--- src/rtl/wb_gpio_btn.sv ---
// wb_gpio_btn: Wishbone classic slave for LED[7:0], debounced SW[3:0]/BTN[2:0], sticky rising-edge capture and masked irq.
// Define WB_GPIO_LED_BLINK_EN to add per-LED blink enables in LED register bits [15:8].
module wb_gpio_btn #(
  parameter int DEBOUNCE_CYCLES = 500000,
  parameter int CNT_W = 24,
  parameter int BLINK_BIT = 23
) (
  input  logic        wb_clk_i,
  input  logic        wb_rst_i,
  input  logic [31:0] wb_adr_i,
  input  logic [31:0] wb_dat_i,
  output logic [31:0] wb_dat_o,
  input  logic [3:0]  wb_sel_i,
  input  logic        wb_cyc_i,
  input  logic        wb_stb_i,
  input  logic        wb_we_i,
  output logic        wb_ack_o,
  input  logic [3:0]  sw_i,
  input  logic [2:0]  btn_i,
  output logic [7:0]  led_o,
  output logic        irq_o
);
  logic [6:0] r_sync1, r_sync2, r_deb, r_edge, r_mask, w_deb_nxt, w_rise, w_w1c;
  logic [7:0] r_led, w_blink, w_led_nxt;
  logic [CNT_W-1:0] r_cnt [7];
  logic [CNT_W-1:0] w_cnt_nxt [7];
  logic [31:0] w_rdat;
  logic [1:0] w_adr;
  logic w_req, w_wr0, w_unused;
  assign w_adr = wb_adr_i[3:2];
  assign w_req = wb_cyc_i & wb_stb_i & ~wb_ack_o;
  assign w_wr0 = w_req & wb_we_i & wb_sel_i[0];
  assign w_w1c = (w_wr0 && w_adr == 2'd2) ? wb_dat_i[6:0] : 7'd0;
  // A counter that reaches its limit while the input still disagrees commits the new level and restarts.
  always_comb begin
    for (int k = 0; k < 7; k++) begin
      w_deb_nxt[k] = (r_sync2[k] != r_deb[k] && r_cnt[k] == CNT_W'(DEBOUNCE_CYCLES - 1)) ? r_sync2[k] : r_deb[k];
      w_cnt_nxt[k] = (r_sync2[k] == r_deb[k] || r_cnt[k] == CNT_W'(DEBOUNCE_CYCLES - 1)) ? '0 : r_cnt[k] + CNT_W'(1);
    end
  end
  assign w_rise = w_deb_nxt & ~r_deb;
  assign w_rdat = w_adr == 2'd0 ? {16'd0, w_blink, r_led} :
                  w_adr == 2'd1 ? {25'd0, r_deb} :
                  w_adr == 2'd2 ? {25'd0, r_edge} : {25'd0, r_mask};
`ifdef WB_GPIO_LED_BLINK_EN
  logic [7:0] r_blink;
  logic [CNT_W-1:0] r_free;
  always_ff @(posedge wb_clk_i or negedge wb_rst_i) begin
    if (!wb_rst_i) begin
      r_blink <= '0;
      r_free <= '0;
    end else begin
      r_free <= r_free + CNT_W'(1);
      if (w_req && wb_we_i && wb_sel_i[1] && w_adr == 2'd0) r_blink <= wb_dat_i[15:8];
    end
  end
  assign w_blink = r_blink;
  assign w_led_nxt = r_led & (~r_blink | {8{r_free[BLINK_BIT]}});
  assign w_unused = ^{wb_adr_i[31:4], wb_adr_i[1:0], wb_dat_i[31:16], wb_sel_i[3:2]};
`else
  assign w_blink = 8'd0;
  assign w_led_nxt = r_led;
  assign w_unused = ^{wb_adr_i[31:4], wb_adr_i[1:0], wb_dat_i[31:8], wb_sel_i[3:1], BLINK_BIT[0]};
`endif
  // Set beats W1C on the same edge; read data is the pre-update register value.
  always_ff @(posedge wb_clk_i or negedge wb_rst_i) begin
    if (!wb_rst_i) begin
      r_sync1 <= '0;
      r_sync2 <= '0;
      r_deb <= '0;
      r_edge <= '0;
      r_mask <= '0;
      r_led <= '0;
      for (int k = 0; k < 7; k++) r_cnt[k] <= '0;
      wb_ack_o <= 1'b0;
      wb_dat_o <= '0;
      led_o <= '0;
      irq_o <= 1'b0;
    end else begin
      r_sync1 <= {btn_i, sw_i};
      r_sync2 <= r_sync1;
      r_deb <= w_deb_nxt;
      for (int k = 0; k < 7; k++) r_cnt[k] <= w_cnt_nxt[k];
      r_edge <= (r_edge & ~w_w1c) | w_rise;
      irq_o <= |(r_edge & r_mask);
      led_o <= w_led_nxt;
      wb_ack_o <= w_req;
      if (w_req) wb_dat_o <= w_rdat;
      if (w_wr0 && w_adr == 2'd0) r_led <= wb_dat_i[7:0];
      if (w_wr0 && w_adr == 2'd3) r_mask <= wb_dat_i[6:0];
    end
  end
endmodule

--- config.mk ---
export PLATFORM = ihp-sg13g2
export DESIGN_NAME = wb_gpio_btn
export DESIGN_NICKNAME = d
export VERILOG_FILES = /design/src/rtl/wb_gpio_btn.sv
export SDC_FILE = /design/constraint.sdc
export NUM_CORES = 1
export LEC_CHECK = 0
export ABC_AREA = 1
export BUFFER_PORTS_ARGS = -buffer_cell sg13g2_buf_2
export CAP_MARGIN = 25
export CORE_UTILIZATION = 35
export DETAILED_ROUTE_END_ITERATION = 7
export SLEW_MARGIN = 10
export SYNTH_ARGS = -nofsm -noshare
export SYNTH_HDL_FRONTEND = slang
export SYNTH_SLANG_ARGS = --single-unit
export TNS_END_PERCENT = 30
--- constraint.sdc ---
create_clock -name wb_clk_i -period 2.3 [get_ports wb_clk_i]
set_input_delay 0.23 -clock wb_clk_i [delete_from_list [all_inputs] [get_ports wb_clk_i]]
set_output_delay 0.23 -clock wb_clk_i [all_outputs]
set_load 0.03 [all_outputs]
==> results_dict.tcl, run 1 <==
set metrics [dict create \
    grt-ovfl-total 0 \
    ys_seq_area_share_pct 59.0 \
    grt_pass1_wl_um 46700 \
    start_kind "register" \
    die_width_um 268 \
    status "complete, no violations" \
    n_antenna_cell 0 \
    hold_violations 0 \
    rr_worst_depth 11 \
    final_core_util_pct 40.0 \
    holdPathEnd "r_sync1[1]$_DFF_PN0_" \
    drc 0 \
    root_buffer "buf_8" \
    hpwl_um 21700 \
    yosys-top-cells-count "dfrbpq_1 (229), nor2_1 (197), inv_1 (169), nor3_1 (152), nand2_1 (115)" \
    track_usage_pct 5.28 \
    die_area_sq_um 71900 \
    path_buf_inv 0 \
    dieHeight_um 268 \
    synth_area_leader_cell "dfrbpq_1" \
    rsz0062_at_grt "false" \
    leakagePower_uw 2.13 \
    rr_startpoint "r_cnt[120]$_DFF_PN0_" \
    core_sq_um 53700 \
    grtUsagemetal3_pct 8.43 \
    antenna_found_initial 0 \
    syn_to_final_growth_pct 12.9 \
    slew_headroom_pct 86.1 \
    ir_drop_mv 5.88 \
    globalRoutemetal2Util_pct 13.1 \
    synth.most_common_cell "dfrbpq_1" \
    wl_metal3_um 12400 \
    fmax_ghz 0.495 \
    top_usage_layer "Metal2" \
    drt_pass1_iterations 4 \
    postCtsSetupBuffers 0 \
    io_pins 122 \
    start_util_pct 35.4 \
    cpLargestDelayFamily "simple AND/OR/NAND/NOR gates" \
    cts_sinks 229 \
    min_from "sw_i[1]" \
    synth_top_flop_cell "dfrbpq_1" \
    synth_cell_types 28 \
    cts_buffer_depth 3 \
    critPathMaxFanout 5 \
    clock_latency_ps 290 \
    yosys_warnings 1 \
    drive_above_1_share_pct 10.7 \
    yosysTopAreaCellShare_pct 59.0 \
    worst_slew_pin_slew_ps 348 \
    metal2_length_um 15800 \
    synth.cell_area_sq_um 19000 \
    ys_seq_elements 229 \
    antenna_left 0 \
    grt_max_degree 9 \
    cts_tree "built" \
    skew_ps 6.12 \
    synth_area_per_cell_sq_um 16.2 \
    final.setup.tns_ps 0 \
    worst_ep_arrival_time_ps 2190 \
    hold_path.class "in -> reg" \
    grt_pass1_vias 7737 \
    tapCellCount 0 \
    post_drt_wl_per_cell_um 21.9 \
    nets 1381 \
    required_ps 2470 \
    htree_levels 3 \
    cellPowerDensity_nw_per_um2 443 \
    drt_wl_total_um 28600 \
    gp_congestion 0.449 \
    use_metal4_pct 0.0239 \
    synthTopCellsByArea "dfrbpq_1 (59%), nor2_1 (7.5%), nor3_1 (7.3%), inv_1 (4.8%), nand2_1 (4.4%)" \
    cap_viol_max_count 0 \
    finalMaxSlewViolations 0 \
    path_cells "nand2_2, nor3_2, nand4_1, nor3_2, nand4_1, nor3_2, nand3_1, nor3_2, nand2_2, nand2_2, nor2b_2" \
    vias_per_cell 5.89 \
    r2r_slack_ps 280 \
    crit_path_frequent_cell "nor3_2" \
    period_share_pct 87.8 \
    vias 7681 \
    wl_metal4_um 332 \
    clk_pin_slew_worst_paths_ps 20 \
    period_minus_slack_ps 2020 \
    worstHoldPathCells 1 \
    synth_cells 1176 \
    path_class "reg -> reg" \
    cpPeakStageDelay_ps 240 \
    cts.repair.resized 0 \
    slowest_stage "nand4_1" \
    setup_viol 0 \
    drv_fanout 0 \
    rr_endpoint "r_cnt[143]$_DFF_PN0_" \
    row_count 61 \
    critPathCaptureType "register" \
    drt_iter0_markers 314 \
    ctsHoldBuffers 1 \
    cts_buffers 38 \
    io_buffers 40 \
]
where the power goes:
| group | internal [uW] | switching [uW] | total (uW) |
|---|---|---|---|
| sequential | 5570 | 64.0 | 5630 |
| combinational | 122 | 250 | 372 |
| clock | 2330 | 1160 | 3490 |
metal layers:
layer / part of all wire, % / vias to the layer above
Metal1: - / 4211
Metal2: 55 / 3385
Metal3: 44 / 85
Metal4: 1.2 / 0
Metal5: 0 / -
stage by stage:
stage,hold WS [ps],total power [uW],setup slack [ps],area (sq um),instances
finish,35.1,9500,280,21500,1303
global route,3.20,9750,15.8,21500,1303
CTS,0.365,9560,309,21400,1298
detailed placement,184,6050,316,19700,1255
global placement,185,6040,390,19700,1255
floorplan,184,5870,656,19200,1199
sequential cells by signal, summed over array words and instances (netlist names):
signal	count
r_deb	7
wb_dat_o	8
r_sync1	7
led_o	8
r_sync2	7
r_cnt	168
r_led	8
irq_o	1
r_mask	7
wb_ack_o	1
r_edge	7
kinds of logic after synthesis:
group                     after synthesis  share of synthesized area, %
and+or+nand+nor                       636                          29.2
other                                   1                        0.0382
buffers and inverters                 214                          6.56
xor gates and xnor gates                7                         0.534
muxes                                   6                         0.572
DFF                                   229                          59.0
AOI/OAI and AO/OA                      83                          4.08
worst register-to-register path: stages (launching register included):
cell and delay (ps):
dfrbpq_1 200, nand2_2 80, nor3_2 160, nand4_1 220, nor3_2 170, nand4_1 240
nor3_2 210, nand3_1 220, nor3_2 190, nand2_2 90, nand2_2 40, nor2b_2 90
layout by cell type, fill, tap and decap left out, types with 5 or more instances in the layout:
cell type	synthesis	layout
a21oi_1	25	25
a22oi_1	7	7
and2_1	9	9
buf_1	44	60
buf_16	0	32
buf_2	1	40
buf_8	0	11
dfrbpq_1	229	229
dlygate4sd3_1	0	6
inv_1	169	169
mux2_1	6	6
nand2_1	115	115
nand2_2	15	15
nand2b_1	16	16
nand3_1	25	25
nand4_1	22	22
nor2_1	197	197
nor2_2	5	5
nor2b_1	17	17
nor2b_2	14	14
nor3_1	152	152
nor3_2	22	22
nor4_1	19	19
o21ai_1	49	49
tielo	1	24
cell type report:
class                   count  area, sq um
clock buffers              42         1690
fillers                  3240        32200
inverters                 169          920
multi-input cells         732         6540
flip-flops and latches    229        11200
tie cells                  24          174
repair buffers            107          920
worst max path at each step:
| stage | start | endpoint | slack [ps] | cells after the start |
|---|---|---|---|---|
| 6_report | r_cnt[120]$_DFF_PN0_ | r_cnt[143]$_DFF_PN0_ | 280 | 11 |
| 5_1_grt | r_cnt[24]$_DFF_PN0_ | r_cnt[47]$_DFF_PN0_ | 20 | 11 |
| 4_1_cts | r_cnt[120]$_DFF_PN0_ | r_cnt[141]$_DFF_PN0_ | 310 | 10 |
| 3_5_place_dp | r_cnt[120]$_DFF_PN0_ | r_cnt[143]$_DFF_PN0_ | 320 | 11 |
| 3_3_place_gp | r_cnt[96]$_DFF_PN0_ | r_cnt[118]$_DFF_PN0_ | 390 | 16 |
| 2_1_floorplan | r_cnt[120]$_DFF_PN0_ | r_cnt[143]$_DFF_PN0_ | 660 | 11 |
Note: power is estimated with default switching activity, not from simulation.
==> run 2, diff against run 1 <==
--- a/config.mk
+++ b/config.mk
@@ -8,7 +8,7 @@
 export ABC_AREA = 1
 export BUFFER_PORTS_ARGS = -buffer_cell sg13g2_buf_2
 export CAP_MARGIN = 25
-export CORE_UTILIZATION = 35
+export CORE_UTILIZATION = 25
 export DETAILED_ROUTE_END_ITERATION = 7
 export SLEW_MARGIN = 10
 export SYNTH_ARGS = -nofsm -noshare
==> results_dict.tcl, run 2 (synthesized netlist as in run 1, its figures left out) <==
set metrics [dict create \
    clk_pin_slew_worst_paths_ps 20 \
    grt_pass1_wl_um 49000 \
    rsz0062_at_grt "false" \
    cts_buffers 38 \
    slowest_stage "nand4_1" \
    fill_cells 4962 \
    antenna_left 0 \
    finalMaxSlewViolations 0 \
    cts_buffer_depth 3 \
    htree_levels 3 \
    start_util_pct 25.4 \
    hold_path.class "in -> reg" \
    path_class "reg -> reg" \
    cts.repair.resized 0 \
    hpwl_um 23100 \
    drv_fanout 0 \
    final.setup.tns_ps 0 \
    cap_viol_max_count 0 \
    dieHeight_um 311 \
    mostFrequentLayoutCells "dfrbpq_1 (229), nor2_1 (197), inv_1 (169), nor3_1 (152), nand2_1 (115)" \
    placed_cell_area_sq_um 19700 \
    n_antenna_cell 0 \
    drt_wl_total_um 29800 \
    start_kind "register" \
    ir_drop_mv 4.49 \
    drive_above_1_share_pct 10.9 \
    total_power_uw 9500 \
    path_cells "nand2_2, nor3_2, nand4_1, nor3_2, nand4_1, nor3_2, nand3_1, nor3_2, nand2_1, nand2b_1, nor2b_1" \
    io_pins 122 \
    final_common_cell "dfrbpq_1" \
    grt_max_degree 9 \
    worst_ep_arrival_time_ps 2120 \
    drc 0 \
    antenna_found_initial 0 \
    fmax_ghz 0.510 \
    nets 1384 \
    multi_input_area_sq_um 6540 \
    worstSetupPathDepth 11 \
    path_buf_inv 0 \
    gp_congestion 0.455 \
    clock_latency_ps 290 \
    cellPowerDensity_nw_per_um2 442 \
    row_count 72 \
    io_buffers 40 \
    cts_sinks 229 \
    die_area_sq_um 96600 \
    vias 7904 \
    critPathMaxFanout 5 \
    rr_worst_depth 11 \
    syn_to_final_growth_pct 12.9 \
    track_usage_pct 4.08 \
    status "complete, no violations" \
    grt_pass1_vias 7973 \
    post_drt_wl_per_cell_um 22.8 \
    period_share_pct 85.2 \
    largest_register "r_cnt" \
    root_buffer "buf_8" \
    crit_path_frequent_cell "nor3_2" \
    cts_tree "built" \
    worst_slew_pin_slew_ps 344 \
    period_minus_slack_ps 1960 \
    cpPeakStageDelay_ps 230 \
    hold_violations 0 \
    leakagePower_uw 3.45 \
    cpLargestDelayFamily "simple AND/OR/NAND/NOR gates" \
    vias_per_cell 6.05 \
    worstHoldPathCells 1 \
    seq_area_sq_um 11200 \
    required_ps 2460 \
    skew_ps 5.95 \
    slew_headroom_pct 86.3 \
    design_area_sq_um 21500 \
    tapCellCount 0 \
    setup_viol 0 \
    grt-ovfl-total 0 \
    die_width_um 311 \
    critPathCaptureType "register" \
    core_sq_um 75000 \
    drt_pass1_iterations 5 \
    drt_iter0_markers 350 \
    largest_reg_flops 168 \
]
==> run 2: power by group <==
part / internal (uW) / switching, uW / total [uW]
combinational: 122 / 253 / 376
sequential: 5570 / 66.0 / 5640
clock: 2330 / 1150 / 3490
==> run 2: path summary, 6_finish.rpt <==
path                                      start              endpoint  slack (ps)
min in group asynchronous              wb_rst_i   r_cnt[67]$_DFF_PN0_         200
max in group asynchronous              wb_rst_i   r_cnt[45]$_DFF_PN0_        1400
setup / recovery             r_cnt[0]$_DFF_PN0_   r_cnt[23]$_DFF_PN0_         340
hold reg to reg            r_sync1[5]$_DFF_PN0_  r_sync2[5]$_DFF_PN0_         190
setup reg to reg             r_cnt[0]$_DFF_PN0_   r_cnt[23]$_DFF_PN0_         340
hold / removal                          sw_i[0]  r_sync1[0]$_DFF_PN0_          30
==> run 2: metrics by stage <==
stage | hold slack [ps] | worst slack [ps] | util [%] | cells
2_1_floorplan | 184 | 656 | - | 1199
3_3_place_gp | 185 | 406 | 26.3 | 1260
3_5_place_dp | 184 | 348 | 26.3 | 1260
4_1_cts | 6.24 | 333 | 28.6 | 1303
5_1_grt | 0.249 | 93.3 | 28.6 | 1306
6_report | 33.8 | 341 | 28.6 | 1306
==> run 2: worst reg2reg max path, stage by stage, from the launching register on <==
cell and delay (ps):
dfrbpq_1 200, nand2_2 70, nor3_2 130, nand4_1 230, nor3_2 200, nand4_1 220
nor3_2 200, nand3_1 180, nor3_2 160, nand2_1 100, nand2b_1 50, nor2b_1 100
==> run 2: timing repair <==
item / in CTS / in global routing
hold endpoints to repair: 1 / 3
hold buffers: 1 / 3
setup buffers: 0 / 0
==> run 2: layout make-up <==
class,instances,area share [%]
repair buffers,110,4.33
tie cells,24,0.811
flip-flops and latches,229,52.2
multi-input cells,732,30.5
inverters,169,4.28
clock buffers,42,7.86
==> run 2: routing by layer <==
metal | vias up | GRT usage [%] | wire length, um
Metal3 | 144 | 6.13 | 12200
Metal5 | - | 0 | 24
Metal1 | 4219 | - | -
Metal2 | 3533 | 10.6 | 16800
Metal4 | 8 | 0.0219 | 794
==> run 3, diff against run 2 <==
--- a/config.mk
+++ b/config.mk
@@ -8,6 +8,7 @@
 export ABC_AREA = 1
 export BUFFER_PORTS_ARGS = -buffer_cell sg13g2_buf_2
 export CAP_MARGIN = 25
+export CORE_MARGIN = 24
 export CORE_UTILIZATION = 25
 export DETAILED_ROUTE_END_ITERATION = 7
 export SLEW_MARGIN = 10
==> results_dict.tcl, run 3 (synthesized netlist as in run 1, its figures left out) <==
set metrics [dict create \
    status "complete, no violations" \
    gp_congestion 0.445 \
    n_antenna_cell 0 \
    largest_register "r_cnt" \
    metal2_length_um 17400 \
    place_inst 1253 \
    start_kind "register" \
    slew_headroom_pct 86.9 \
    design_area_sq_um 21400 \
    cts_buffer_depth 3 \
    ir_drop_mv 5.45 \
    antenna_found_initial 0 \
    cap_viol_max_count 0 \
    required_ps 2470 \
    leakagePower_uw 3.45 \
    wl_metal3_um 12300 \
    clk_pin_slew_worst_paths_ps 30 \
    placed_cell_area_sq_um 19700 \
    tapCellCount 0 \
    final_common_cell "dfrbpq_1" \
    rsz0062_at_grt "false" \
    postCtsSetupBuffers 0 \
    drt_pass1_iterations 4 \
    period_minus_slack_ps 1970 \
    final.setup.tns_ps 0 \
    wl_metal4_um 611 \
    fill_cells 4991 \
    drv_fanout 0 \
    mostFrequentLayoutCells "dfrbpq_1 (229), nor2_1 (197), inv_1 (169), nor3_1 (152), nand2_1 (115)" \
    total_power_uw 9510 \
    cts_tree "built" \
    worstHoldPathCells 1 \
    track_usage_pct 3.79 \
    htree_levels 3 \
    syn_to_final_growth_pct 12.3 \
    worst_slew_pin_slew_ps 328 \
    min_from "sw_i[1]" \
    drt_iter0_markers 342 \
    whs_ps 38.0 \
    rr_endpoint "r_cnt[94]$_DFF_PN0_" \
    root_buffer "buf_8" \
    setup_viol 0 \
    grt_pass1_wl_um 48800 \
    drive_above_1_share_pct 10.8 \
    worst_ep_arrival_time_ps 2150 \
    dieHeight_um 324 \
    holdPathEnd "r_sync1[1]$_DFF_PN0_" \
    cellPowerDensity_nw_per_um2 445 \
    path_class "reg -> reg" \
    cts_sinks 229 \
    core_sq_um 75000 \
    hold_path.class "in -> reg" \
    die_width_um 324 \
    r2r_slack_ps 330 \
    cts.repair.resized 0 \
    nets 1374 \
    clock_latency_ps 290 \
    grt-ovfl-total 0 \
    post_drt_wl_per_cell_um 23.4 \
    period_share_pct 85.8 \
    io_pins 122 \
    rr_startpoint "r_cnt[72]$_DFF_PN0_" \
    hpwl_um 23100 \
    cts_buffers 38 \
    critPathMaxFanout 5 \
    largest_reg_flops 168 \
    row_count 72 \
    start_util_pct 25.4 \
    hold_violations 0 \
    die_area_sq_um 105000 \
    vias 7756 \
    critPathCaptureType "register" \
    rr_worst_depth 11 \
    drc 0 \
    drt_wl_total_um 30400 \
    skew_ps 7.02 \
    ctsHoldBuffers 1 \
    antenna_left 0 \
    finalMaxSlewViolations 0 \
    fmax_ghz 0.507 \
    grt_max_degree 9 \
    grt_pass1_vias 7974 \
    finalNonFillerCells 1296 \
    vias_per_cell 5.98 \
    io_buffers 40 \
]
==> run 3: area by class of cell <==
cell class	count	area, sq um	share of cell area [%]
clock buffer	42	1690	7.90
inverter	169	920	4.31
multi-input combinational	732	6540	30.6
sequential	229	11200	52.5
tie	24	174	0.816
timing repair buffer	100	811	3.80
==> run 3: worst max-delay path by stage <==
| stage | startpoint | end | depth (start not counted) |
|---|---|---|---|
| after global routing | r_cnt[24]$_DFF_PN0_ | r_cnt[47]$_DFF_PN0_ | 11 |
| final | r_cnt[72]$_DFF_PN0_ | r_cnt[94]$_DFF_PN0_ | 11 |
| after detailed placement | r_cnt[120]$_DFF_PN0_ | r_cnt[143]$_DFF_PN0_ | 11 |
| after global placement | r_cnt[120]$_DFF_PN0_ | r_cnt[143]$_DFF_PN0_ | 11 |
| after floorplan | r_cnt[120]$_DFF_PN0_ | r_cnt[143]$_DFF_PN0_ | 11 |
| after CTS | r_cnt[72]$_DFF_PN0_ | r_cnt[94]$_DFF_PN0_ | 11 |
==> run 3: worst max-delay path, stage by stage, from the launching register on <==
cell and delay, ps:
dfrbpq_1 200, nand2_2 80, nor3_2 160, nand4_1 220, nor3_2 160, nand4_1 260
nor3_2 190, nand3_1 200, nor3_2 180, nand2_2 90, nand2_2 40, nor2b_2 90
==> run 3: layer usage <==
layer / vias to the layer above / track usage, % / part of all wire [%]
Metal1: 4195 / - / -
Metal2: 3453 / 9.80 / 57
Metal3: 108 / 5.75 / 41
Metal4: 0 / 0 / 2.0
Metal5: - / 0 / 0
==> run 3: where the power goes <==
group / switching, uW / internal [uW]
Clock: 1160 / 2330
Sequential: 62.5 / 5570
Combinational: 261 / 116
Total: 1490 / 8020
==> run 3: metrics by stage <==
| step | setup slack, ps | utilization, % |
|---|---|---|
| after floorplan | 656 | - |
| after global routing | 72.9 | 28.5 |
| after CTS | 347 | 28.5 |
| after detailed placement | 353 | 26.2 |
| final | 326 | 28.5 |
| after global placement | 406 | 26.2 |
